==> config.mk <==
export PLATFORM = asap7
export DESIGN_NAME = tx_arb_req_recorder
export DESIGN_NICKNAME = d
export VERILOG_FILES = /design/src/rtl/tx_arb_req_recorder_pkg.sv /design/src/rtl/tx_arb_req_serializer.sv /design/src/rtl/tx_arb_req_recorder.sv
export SDC_FILE = /design/constraint.sdc
export NUM_CORES = 1
export LEC_CHECK = 0
export BUFFER_PORTS_ARGS = -buffer_cell BUFx2_ASAP7_75t_R
export CAP_MARGIN = 5
export CORE_UTILIZATION = 31
export CORNER = WC
export CTS_CLUSTER_DIAMETER = 30
export DETAILED_ROUTE_END_ITERATION = 10
export SKIP_LAST_GASP = 1
export SLEW_MARGIN = 15
export SYNTH_ARGS = -nofsm -noshare
export SYNTH_HDL_FRONTEND = slang
export SYNTH_SLANG_ARGS = --single-unit
==> constraint.sdc <==
# times in ps, capacitances in fF
create_clock -name clk -period 1005 [get_ports clk]
set_clock_uncertainty 20 [all_clocks]
set_input_delay 100.5 -clock clk [delete_from_list [all_inputs] [get_ports clk]]
set_output_delay 100.5 -clock clk [all_outputs]
set_load 1 [all_outputs]
==> src/rtl/tx_arb_req_recorder_pkg.sv <==
// Shared TX arbiter types: source codes, boolean alias, request vector type and recorder defaults.
package tx_arb_req_recorder_pkg;

    localparam int DEFAULT_NUM_SRC = 5;
    localparam int DEFAULT_DEPTH   = 8;

    typedef logic bool_t;

    typedef enum logic [2:0] {
        NO_SOURCE         = 3'd0,
        SRC_A2P_1         = 3'd1,
        SRC_A2P_2         = 3'd2,
        SRC_MASTER        = 3'd3,
        SRC_RX_ROUTER_CFG = 3'd4,
        SRC_RX_ROUTER_ERR = 3'd5
    } source_e;

    typedef logic [DEFAULT_NUM_SRC-1:0] req_type_t;

endpackage

==> src/rtl/tx_arb_req_serializer.sv <==
// Compacts a per-source request mask into an ordered list of source codes (bit 0 first) plus a count.
module tx_arb_req_serializer
    import tx_arb_req_recorder_pkg::*;
#(
    parameter int NUM_SRC = DEFAULT_NUM_SRC,
    parameter int SRC_W   = $clog2(NUM_SRC + 1),
    parameter int N_W     = $clog2(NUM_SRC + 1)
) (
    input  logic [NUM_SRC-1:0]            eff_i,
    output logic [NUM_SRC-1:0][SRC_W-1:0] codes_o,
    output logic [N_W-1:0]                n_o
);

    always_comb begin
        int seen;
        seen = 0;
        for (int i = 0; i < NUM_SRC; i++) begin
            codes_o[i] = SRC_W'(NO_SOURCE);
        end
        // Output slot is selected by a constant compare so every index stays static.
        for (int k = 0; k < NUM_SRC; k++) begin
            if (eff_i[k]) begin
                for (int i = 0; i < NUM_SRC; i++) begin
                    if (i == seen) begin
                        codes_o[i] = SRC_W'(k + 1);
                    end
                end
                seen = seen + 1;
            end
        end
        n_o = N_W'(seen);
    end

endmodule

==> src/rtl/tx_arb_req_recorder.sv <==
// Order-preserving request recorder: queues per-source requests as source codes and exposes the
// two oldest entries to the arbiter, which retires 0, 1 or 2 of them per cycle.
module tx_arb_req_recorder
    import tx_arb_req_recorder_pkg::*;
#(
    parameter int NUM_SRC = DEFAULT_NUM_SRC,
    parameter int SRC_W   = $clog2(NUM_SRC + 1),
    parameter int DEPTH   = DEFAULT_DEPTH,
    parameter int CNT_W   = $clog2(DEPTH + 1)
) (
    input  logic               clk,
    input  logic               rst,
    input  logic [NUM_SRC-1:0] req_i,
    output logic               req_ready_o,
    input  logic [1:0]         pop_i,
    output logic [SRC_W-1:0]   head0_o,
    output logic               head0_vld_o,
    output logic [SRC_W-1:0]   head1_o,
    output logic               head1_vld_o,
    output logic [NUM_SRC-1:0] pending_o,
    output logic [CNT_W-1:0]   count_o,
    output logic               full_o,
    output logic               underflow_o
);

    localparam int PTR_W = $clog2(DEPTH);
    localparam int N_W   = $clog2(NUM_SRC + 1);

    // Modulo-DEPTH advance; step never exceeds DEPTH, so one wrap correction is enough.
    function automatic logic [PTR_W-1:0] ptr_add(input logic [PTR_W-1:0] ptr, input int step);
        int sum;
        sum = int'(ptr) + step;
        if (sum > DEPTH - 1) begin
            sum = sum - DEPTH;
        end
        return PTR_W'(sum);
    endfunction

    logic [SRC_W-1:0]             mem [DEPTH];
    logic [PTR_W-1:0]             rd_ptr;
    logic [PTR_W-1:0]             wr_ptr;
    logic [PTR_W-1:0]             rd_ptr1;
    logic [CNT_W-1:0]             count;
    logic [NUM_SRC-1:0]           pending;
    logic                         underflow;
    logic [NUM_SRC-1:0]           eff;
    logic [NUM_SRC-1:0][SRC_W-1:0] batch_codes;
    logic [N_W-1:0]               batch_n;
    logic                         fits;
    bool_t                        accept;
    logic [1:0]                   pop_req;
    logic [1:0]                   pop_n;
    logic [NUM_SRC-1:0]           pop_clr;

    assign eff = req_i & ~pending;

    tx_arb_req_serializer #(
        .NUM_SRC (NUM_SRC),
        .SRC_W   (SRC_W),
        .N_W     (N_W)
    ) u_serializer (
        .eff_i   (eff),
        .codes_o (batch_codes),
        .n_o     (batch_n)
    );

    // Acceptance looks only at the pre-pop occupancy, keeping pop_i off the ready path.
    assign fits        = (DEPTH - int'(count)) >= int'(batch_n);
    assign req_ready_o = rst & fits;
    assign accept      = req_ready_o;

    assign pop_req = (pop_i == 2'd3) ? 2'd2 : pop_i;
    assign pop_n   = (int'(pop_req) > int'(count)) ? 2'(count) : pop_req;
    assign rd_ptr1 = ptr_add(rd_ptr, 1);

    always_comb begin
        pop_clr = '0;
        for (int k = 0; k < NUM_SRC; k++) begin
            if (pop_n >= 2'd1 && mem[rd_ptr] == SRC_W'(k + 1)) pop_clr[k] = 1'b1;
            if (pop_n == 2'd2 && mem[rd_ptr1] == SRC_W'(k + 1)) pop_clr[k] = 1'b1;
        end
    end

    always_ff @(posedge clk) begin
        if (!rst) begin
            rd_ptr    <= '0;
            wr_ptr    <= '0;
            count     <= '0;
            pending   <= '0;
            underflow <= 1'b0;
        end else begin
            rd_ptr    <= ptr_add(rd_ptr, int'(pop_n));
            if (accept) wr_ptr <= ptr_add(wr_ptr, int'(batch_n));
            count     <= count - CNT_W'(pop_n) + (accept ? CNT_W'(batch_n) : CNT_W'(0));
            pending   <= (pending & ~pop_clr) | (accept ? eff : '0);
            underflow <= int'(pop_req) > int'(count);
        end
    end

    always_ff @(posedge clk) begin
        if (accept) begin
            for (int i = 0; i < NUM_SRC; i++) begin
                if (i < int'(batch_n)) mem[ptr_add(wr_ptr, i)] <= batch_codes[i];
            end
        end
    end

    assign head0_vld_o = (count != '0);
    assign head1_vld_o = (int'(count) >= 2);
    assign head0_o     = head0_vld_o ? mem[rd_ptr] : '0;
    assign head1_o     = head1_vld_o ? mem[rd_ptr1] : '0;
    assign pending_o   = pending;
    assign count_o     = count;
    assign full_o      = (count == CNT_W'(DEPTH));
    assign underflow_o = underflow;

    a_occupancy: assert property (@(posedge clk) disable iff (!rst)
        (CNT_W'($countones(pending)) == count) && (count <= CNT_W'(DEPTH)));

endmodule
==> metrics.txt, run 1 <==
status completed; GRT overflow 0; synthesized cell area 62.2 µm²; Die X 16.2 µm; M4 wire length 168 µm; Reg2Reg Setup Slack 91 ps; Area Growth Syn to Fin 4.87%; Core Util, Final 33.0%; GPL Wtd Cong 0.683; Final Power 0.418 mW; Flop pwr share 22.1%; Seq/Total Area, Yosys 18.7%; Tcrit/Tclk final 90.9%; PortBufs 28; DRT Pass-1 Iters 4; max-cap check violation count 0; Hold Startpoint rst; final setup vio count 0; Hold Path Class in2reg; die outline area 261 µm²; Worst slew margin 38.0%; share of cells above drive strength 1 33.8%; warnings from Yosys 1; Iter 0 DRT Violations 155; Distinct cells, synth 42; VDD IR-drop max 1300 µV; cts repair resizes 0; overall routing resource usage 7.47%; worst slew pin tran 198 ps; R2R Path Start pending_o[1]$_SDFF_PN0_; Fmax 1090 MHz; M2 Wirelength 627 µm; Max Fanout on Critical Path 17; vias in the first global route 4671; Rows 52; Slew Limit Fails 0; CTS tree built; PD cells 6400 mW/mm²; Filler cells 973; post-route ant nets 0; top post-synthesis cells by area DFFHQNx1 (19%), NAND2x1 (5.9%), OA211x2 (5.8%), AND2x2 (5.8%), AND3x1 (5.8%); Worst Reg-to-Reg Cells 16; hold path endpoint underflow_o$_SDFF_PN0_; Post-Place Cells 643; Detail Placement HPWL 1.29 mm; RR Endpoint count_o[3]$_SDFF_PN0_; clock root buffer BUFx4; WS Path Type reg2reg; worst-case clock buffer depth 2; total wire length 1.64 mm; clock latency on the worst-skew pair 85 ps; Leak Pwr 732 nW; Starting Density 31.5%; syn_area_per_cell 0.115 µm²; Pint 0.221 mW; Synth top area share 18.7%; hold depth 2; clock transition at the registers of the reported paths 38 ps; I/O Pins 29; Num CTS Buffers 5; Switching Share 46.9%; worst hold margin 51.4 ps; Post-Synthesis Cells 542; syn_nets 556; WP data required 1052 ps; CP startpoint kind flip-flop; power share of the combinational group 72.2%; Via density 8.19; top post-synthesis cells by count INVx1 (47), NAND2x1 (42), AND2x2 (41), AND3x1 (41), DFFHQNx1 (40); WP data arrival 961 ps; Setup Buffers After CTS 0; most common cell in the synthesized netlist INVx1; clock power share 5.7%; H-tree level count 2; Final Hold Vio Count 0; cts hold-fix bufs 0; M3 wire len 784 µm; Post-synth top flop DFFHQNx1; Tmin final 914 ps; RSZ-0062 raised after global routing no; ANT cells 0; DRC 0; synthesized flop and latch total 40; WL/cell 2.52 µm; Nets 560; clk sinks 40; crit path capture type flip-flop; core area 198 µm²; accumulated negative setup slack 0 ps; largest net degree at the start of global routing 37; sw power 0.196 mW; asr flop ratio synth 0%; Die Height 16.2 µm; vias 5331; post-route insts no fill 651; first-pass GRT wire length 2.50 mm; largest area contributor in the netlist DFFHQNx1
## per-stage QoR
stage,area (µm²),worst slack (ps)
final,65.3,91.0
after global routing,65.3,67.3
after CTS,65.3,99.7
after detailed placement,64.4,65.6
after global placement,64.4,79.7
after floorplan,62.2,129
## layout make-up
class                      instances  area, µm²  area share [%]
tap                              104       3.03            4.65
sequential                        40       11.7            17.9
inverter                          51       2.33            3.57
multi-input combinational        414       44.8            68.7
clock inverter                     1     0.0729           0.112
clock buffer                       7      0.787            1.21
timing repair buffer              34       2.57            3.93
## worst max-delay path: stages, from the launching register on
cell and delay (ps):
DFFHQNx1 88, AND2x2 48, INVx1 25, FAx1 66
BUFx3 67, NOR2x1 34, AND3x1 32, OR5x1 83
OA31x2 54, OA21x2 59, AND2x2 52, XNOR2x2 54
NOR2x1 22, FAx1 58, FAx1 43, XOR2x2 57
AND2x2 28
## cells in the final DEF (no fill, tap or decap), drive strengths merged, types with 19 or more instances in the layout
master,instances
NAND2,42
INV,52
AO21,31
DFFHQN,40
AND3,42
AND2,46
AO32,19
OA21,27
OR3,32
BUF,41
OA211,31
## state kept, by name (all words and copies together) (netlist names)
register	flops
count_o	4
rd_ptr	3
mem	24
pending_o	5
wr_ptr	3
underflow_o	1
## per-layer routing
layer | track usage, % | share of wire [%] | up-vias
M1 | - | - | 1985
M2 | 17.1 | 38 | 2910
M3 | 14.7 | 48 | 377
M4 | 1.97 | 10 | 59
M5 | 2.56 | 3.6 | 0
M6 | 0 | 0 | 0
M7 | 0 | 0 | -
## worst max path at each step
stage                                       start               endpoint  slack (ps)
after global placement                   req_i[0]  count_o[3]$_SDFF_PN0_          80
after CTS                 pending_o[1]$_SDFF_PN0_  count_o[3]$_SDFF_PN0_         100
after global routing      pending_o[1]$_SDFF_PN0_  count_o[3]$_SDFF_PN0_          67
after floorplan                          req_i[0]  count_o[3]$_SDFF_PN0_         129
final                     pending_o[1]$_SDFF_PN0_  count_o[3]$_SDFF_PN0_          91
after detailed placement                 req_i[1]  count_o[3]$_SDFF_PN0_          66
## power groups by stage
stage | combinational (mW) | sequential [mW] | clock [mW]
2_1_floorplan | 0.277 | 0.0827 | 0
3_3_place_gp | 0.297 | 0.0937 | 0
3_5_place_dp | 0.299 | 0.0939 | 0
4_1_cts | 0.300 | 0.0922 | 0.0245
5_1_grt | 0.314 | 0.0937 | 0.0255
6_report | 0.302 | 0.0923 | 0.0239
## cell families (layout without fill, tap and decap cells)
group           after synthesis  after routing  share of synthesized area [%]
fa+ha+maj                     5              5                           1.64
buf+inv                      88             93                           9.25
simple gates                213            213                           31.5
xor+xnor                     15             15                           3.87
compound gates              181            181                           35.0
flops                        40             40                           18.7
Power figures use the tool's default switching activity.
==> inputs of run 2 (changes only) <==
Settings changed: RECOVER_POWER set to 25, REMOVE_ABC_BUFFERS set to 1.
==> metrics.txt, run 2 (synthesized netlist as in run 1, its figures left out) <==
status completed; vias in the first global route 4675 (+0.086%); commonest non-fill, non-tap cell in the layout INVx1; H-tree level count 2 (unchanged); cts repair resizes 0 (unchanged); overall routing resource usage 7.27% (-0.20 points); I/O Pins 29 (unchanged); total wire length 1.59 mm (-2.9%); max-cap check violation count 0 (unchanged); Reg2Reg Setup Slack 83 ps (-8 ps); Slew Limit Fails 0 (unchanged); WP data required 1051 ps (about the same); Hold Path Class in2reg; PortBufs 28 (unchanged); RR Endpoint count_o[3]$_SDFF_PN0_; Starting Density 31.5% (unchanged); Via density 8.23 (+0.53%); worst-case clock buffer depth 2 (unchanged); GRT overflow 0 (unchanged); Nets 560 (unchanged); DRC 0 (unchanged); R2R Path Start pending_o[0]$_SDFF_PN0_; ANT cells 0 (unchanged); Max Fanout on Critical Path 11 (-6); Tmin final 922 ps (+7.78 ps); Num CTS Buffers 5 (unchanged); Tcrit/Tclk final 91.7% (+0.77 points); DP Area 64.4 µm² (about the same); Detail Placement HPWL 1.23 mm (-4.7%); Iter 0 DRT Violations 171 (+10%); PD cells 6390 mW/mm² (-0.13%); Die X 16.2 µm (unchanged); clk sinks 40 (unchanged); first-pass GRT wire length 2.47 mm (-1.4%); final setup vio count 0 (unchanged); Final Hold Vio Count 0 (unchanged); post-route insts no fill 651 (unchanged); cts hold-fix bufs 0 (unchanged); clock latency on the worst-skew pair 86 ps (about the same); CP startpoint kind flip-flop; post-route ant nets 0 (unchanged); CTS tree built; Hold Startpoint rst; clock transition at the registers of the reported paths 40 ps (+2 ps); WS Path Type reg2reg; WL/cell 2.45 µm (-2.9%); VDD IR-drop max 1330 µV (+2.4%); hold path endpoint underflow_o$_SDFF_PN0_; Post-Place Cells 643 (unchanged); Leak Pwr 731 nW (-0.15%); RSZ-0062 raised after global routing no; core area 198 µm² (unchanged); Rows 52 (unchanged); hold depth 2 (unchanged); vias 5359 (+0.53%); worst slew pin tran 199 ps (+0.194 ps); most frequent cells in the layout INVx1 (48), NAND2x1 (42), AND3x1 (41), AND2x2 (41), DFFHQNx1 (40); GPL Wtd Cong 0.645 (-5.5%); crit path capture type flip-flop; Die Height 16.2 µm (unchanged); Worst Reg-to-Reg Cells 16 (unchanged); Setup Buffers After CTS 0 (unchanged); accumulated negative setup slack 0 ps (unchanged); Fmax 1080 MHz (-0.84%); Core Util, Final 33.0% (about the same); clock root buffer BUFx4; die outline area 261 µm² (unchanged); DRT Pass-1 Iters 4 (unchanged); Worst slew margin 37.9% (-0.061 points); number of flip-flops in the largest register 24 (unchanged); Area Growth Syn to Fin 4.83% (about the same); Top reg by flops mem; WP data arrival 968 ps (+6 ps); share of cells above drive strength 1 33.6% (-0.18 points); design area 65.2 µm² (about the same); largest net degree at the start of global routing 37 (unchanged)
run 2: final cells by class:
cell class                 count  area [µm²]
clock buffer                   7       0.787
clock inverter                 1      0.0729
tap                          104        3.03
timing repair buffer          34        2.55
inverter                      51        2.32
multi-input combinational    414        44.8
fill                         961         133
sequential                    40        11.7
run 2: through the flow:
| step | setup WS [ps] | hold WS [ps] | power [mW] |
|---|---|---|---|
| 2_1_floorplan | -454 | 53.6 | 0.340 |
| 3_3_place_gp | 63.9 | 57.2 | 0.391 |
| 3_5_place_dp | 54.6 | 57.7 | 0.392 |
| 4_1_cts | 87.5 | 56.3 | 0.415 |
| 5_1_grt | 55.2 | 55.0 | 0.434 |
| 6_report | 83.2 | 56.4 | 0.417 |
run 2: routing by layer:
metal | track usage, % | wire (µm)
M7 | 0 | 0
M5 | 1.57 | 33
M2 | 17.3 | 591
M3 | 14.8 | 792
M4 | 1.58 | 174
M6 | 0 | 0
run 2: worst max-delay path by stage:
| stage | start | to | cells past startpoint | slack (ps) |
|---|---|---|---|---|
| after floorplan | req_i[1] | count_o[3]$_SDFF_PN0_ | 15 | -454 |
| after detailed placement | req_i[1] | count_o[3]$_SDFF_PN0_ | 17 | 55 |
| after global routing | pending_o[0]$_SDFF_PN0_ | count_o[3]$_SDFF_PN0_ | 16 | 55 |
| after global placement | req_i[1] | count_o[3]$_SDFF_PN0_ | 17 | 64 |
| final | pending_o[0]$_SDFF_PN0_ | count_o[3]$_SDFF_PN0_ | 16 | 83 |
| after CTS | pending_o[0]$_SDFF_PN0_ | count_o[3]$_SDFF_PN0_ | 16 | 88 |
run 2: worst max-delay path, stage by stage (launching register included):
cell      delay, ps
DFFHQNx1         88
AND2x2           44
INVx1            30
FAx1             67
BUFx2            57
AO21x2           53
AND5x1           40
OR4x1            62
NOR2x1           58
OA21x2           73
AND2x2           52
XNOR2x2          48
NOR2x1           21
FAx1             57
FAx1             42
XOR2x2           57
AND2x2           28
run 2: where the power goes:
part           switching [mW]  total [mW]  internal, mW
Combinational           0.162       0.302         0.139
Clock                  0.0131      0.0244        0.0114
Sequential             0.0206      0.0910        0.0703
Total                   0.196       0.417         0.221
==> inputs of run 3 (changes only) <==
Settings changed: ABC_AREA set to 1.
==> metrics.txt, run 3 <==
Die Height 16.8 µm (+4.2%); Max stage delay on crit path 100 ps (+13 ps); clock transition at the registers of the reported paths 39 ps (about the same); vias 5058 (-5.6%); worst slew pin tran 197 ps (-1.21 ps); Top reg by flops mem; clock power share 7.2% (+1.3 points); Flop pwr share 18.9% (-2.9 points); Slew Limit Fails 0 (unchanged); top post-synthesis cells by area DFFHQNx1 (17%), OAI21x1 (9.9%), NAND2x1 (9.9%), NAND3x1 (9.9%), NOR2x1 (7.6%); Detail Placement HPWL 1.26 mm (+2.7%); Post-synth top flop DFFHQNx1; H-tree level count 2 (unchanged); WL/cell 1.97 µm (-19%); Num CTS Buffers 5 (unchanged); Crit path buffers/inverters 2 (unchanged); Iter 0 DRT Violations 79 (-54%); final setup vio count 0 (unchanged); status completed; largest area contributor in the netlist DFFHQNx1; number of flip-flops in the largest register 24 (unchanged); syn_area_per_cell 0.109 µm² (-4.8%); Post-Synthesis Cells 625 (+15%); worst-case clock buffer depth 2 (unchanged); cts repair resizes 0 (unchanged); crit path capture type flip-flop; Starting Density 31.7% (+0.23 points); Max Fanout on Critical Path 9 (-2); post-route insts no fill 759 (+17%); clock latency on the worst-skew pair 86 ps (about the same); CTS tree built; Die X 16.8 µm (+4.2%); Pint 0.218 mW (-1.3%); design area 73.6 µm² (+13%); Final Power 0.446 mW (+7.0%); post-route ant nets 0 (unchanged); die outline area 284 µm² (+8.6%); clk sinks 40 (unchanged); Tcrit/Tclk final 92.0% (+0.27 points); Hold Path Class in2reg; Post-Place Cells 750 (+17%); share of cells above drive strength 1 19.4% (-14 points); Switching Share 51.0% (+4.1 points); Distinct cells, synth 34 (-19%); asr flop ratio synth 0% (unchanged); GRT overflow 0 (unchanged); warnings from Yosys 1 (unchanged); Via density 6.66 (-19%); RSZ-0062 raised after global routing no; I/O Pins 29 (unchanged); Rows 54 (+3.8%); DRT Pass-1 Iters 3 (-1); commonest non-fill, non-tap cell in the layout INVx1; DP Worst Slack -42.1 ps (-96.7 ps); Fmax 1080 MHz (-0.29%); setup ws final 80.6 ps (-2.67 ps); ANT cells 0 (unchanged); Tmin final 924 ps (+2.67 ps); Reg2Reg Setup Slack 81 ps (-3 ps); first-pass GRT wire length 2.35 mm (-5.0%); power share of the combinational group 73.9% (+1.6 points); most common cell in the synthesized netlist INVx1; Worst slew margin 38.3% (+0.38 points); Nets 664 (+19%); PD cells 6070 mW/mm² (-5.1%); top post-synthesis cells by count INVx1 (102), NAND2x1 (77), NOR2x1 (59); Final Hold Vio Count 0 (unchanged); Synth top area share 17.1% (-1.7 points); max-cap check violation count 0 (unchanged); most used cell, CP NAND2x2; Area Growth Syn to Fin 7.62%; core area 216 µm² (+9.0%); CP cell instances AND2x2 -> INVx1 -> FAx1 -> BUFx3 -> AND2x4 -> NAND2x2 -> AND2x2 -> NAND2x2 -> NAND2x2 -> OAI21x1 -> AOI21x1 -> NOR2x2 -> OAI21x1 -> NAND2x2 -> AOI21x1 -> NAND2x2 -> NOR2x1 -> AOI21x1; VDD IR-drop max 1320 µV (-1.3%); DRC 0 (unchanged); overall routing resource usage 6.51% (-0.76 points); Leak Pwr 800 nW (+9.4%); CP max stage cell DFFHQNx1; total wire length 1.50 mm (-5.8%); PortBufs 28 (unchanged); most frequent cells in the layout INVx1 (103), NAND2x1 (77), NOR2x1 (59), OAI21x1 (58), AO21x1 (53); DP Area 72.3 µm² (+12%); sw power 0.228 mW (+16%); synthesized flop and latch total 40 (unchanged); clock root buffer BUFx4; Seq/Total Area, Yosys 17.1% (-1.7 points); vias in the first global route 4566 (-2.3%); WP data required 1048 ps (-3 ps); CP delay by family, top simple AND/OR/NAND/NOR gates; GPL Wtd Cong 0.587 (-9.0%); largest net degree at the start of global routing 18 (-51%); CP startpoint kind flip-flop; WP data arrival 967 ps (about the same); WS Path Type reg2reg; synthesized cell area 68.4 µm² (+9.8%)
[run 3: cell types whose count changed after synthesis, sizes merged, moves of 22 or more]
cell,delta
NOR2,+45
AND3,-25
OAI21,+42
OA211,-27
OR3,-25
NAND2,+44
AOI21,+28
INV,+56
AO21,+22
NAND3,+43
[run 3: path summary, 6_finish.rpt]
path                                start                     end  cells after the start
setup / recovery  pending_o[2]$_SDFF_PN0_     mem[5][2]$_DFFE_PP_                     18
hold / removal                        rst  underflow_o$_SDFF_PN0_                      2
setup reg to reg  pending_o[2]$_SDFF_PN0_     mem[5][2]$_DFFE_PP_                     18
hold reg to reg       mem[0][0]$_DFFE_PP_     mem[0][0]$_DFFE_PP_                      3
[run 3: area by class of cell]
type / count / area, µm²
fillers: 1064 / 142
clock buffers: 7 / 1.15
well taps: 108 / 3.15
inverters: 107 / 4.75
clock inverters: 1 / 0.0729
multi-input cells: 456 / 49.8
flip-flops and latches: 40 / 11.7
repair buffers: 40 / 3.00
[run 3: routing by layer]
metal	share of wire [%]	global-route usage (%)	vias up	wire, µm
M7	0	0	-	0
M4	6.5	1.45	32	97
M1	-	-	2074	-
M2	43	15.7	2743	638
M6	0	0	0	0
M5	1.9	1.31	0	28
M3	49	13.0	209	733
[run 3: worst register-to-register path, delay by kind of cell (launching register included)]
family | cells | stage delay (ps)
DFF | 1 | 100
buffers and inverters | 2 | 78
and+or+nand+nor | 10 | 406
AOI/OAI and AO/OA | 5 | 221
adders and majority gates | 1 | 78
[run 3: metrics by stage]
stage               TNS [ps]  hold slack (ps)  util (%)
CTS                        0             38.3      34.1
global placement        -445             89.3      33.5
detailed placement      -654             89.4      33.5
finish                     0             39.7      34.1
global route               0             36.1      34.1
floorplan              -4875             82.2         -
[run 3: repair_timing]
action,4_1_cts,5_1_grt
endpoints found under the setup margin,22,0
setup buffers,1,0
hold buffers,0,0
[run 3: cells by family (layout without fill, tap and decap cells)]
family          Yosys count  in the layout  synth area share [%]
compound gates          191            191                  31.3
xor+xnor                  9              9                  2.11
fa+ha+maj                 5              5                  1.49
buf+inv                 129            155                  10.0
flops                    40             40                  17.1
simple gates            251            251                  38.0
[run 3: power groups by stage]
stage / clock network, mW / registers (mW) / logic [mW]
final: 0.0320 / 0.0845 / 0.330
after global routing: 0.0336 / 0.0859 / 0.347
after CTS: 0.0327 / 0.0844 / 0.331
after detailed placement: 0 / 0.0863 / 0.329
after global placement: 0 / 0.0864 / 0.330
after floorplan: 0 / 0.0843 / 0.276
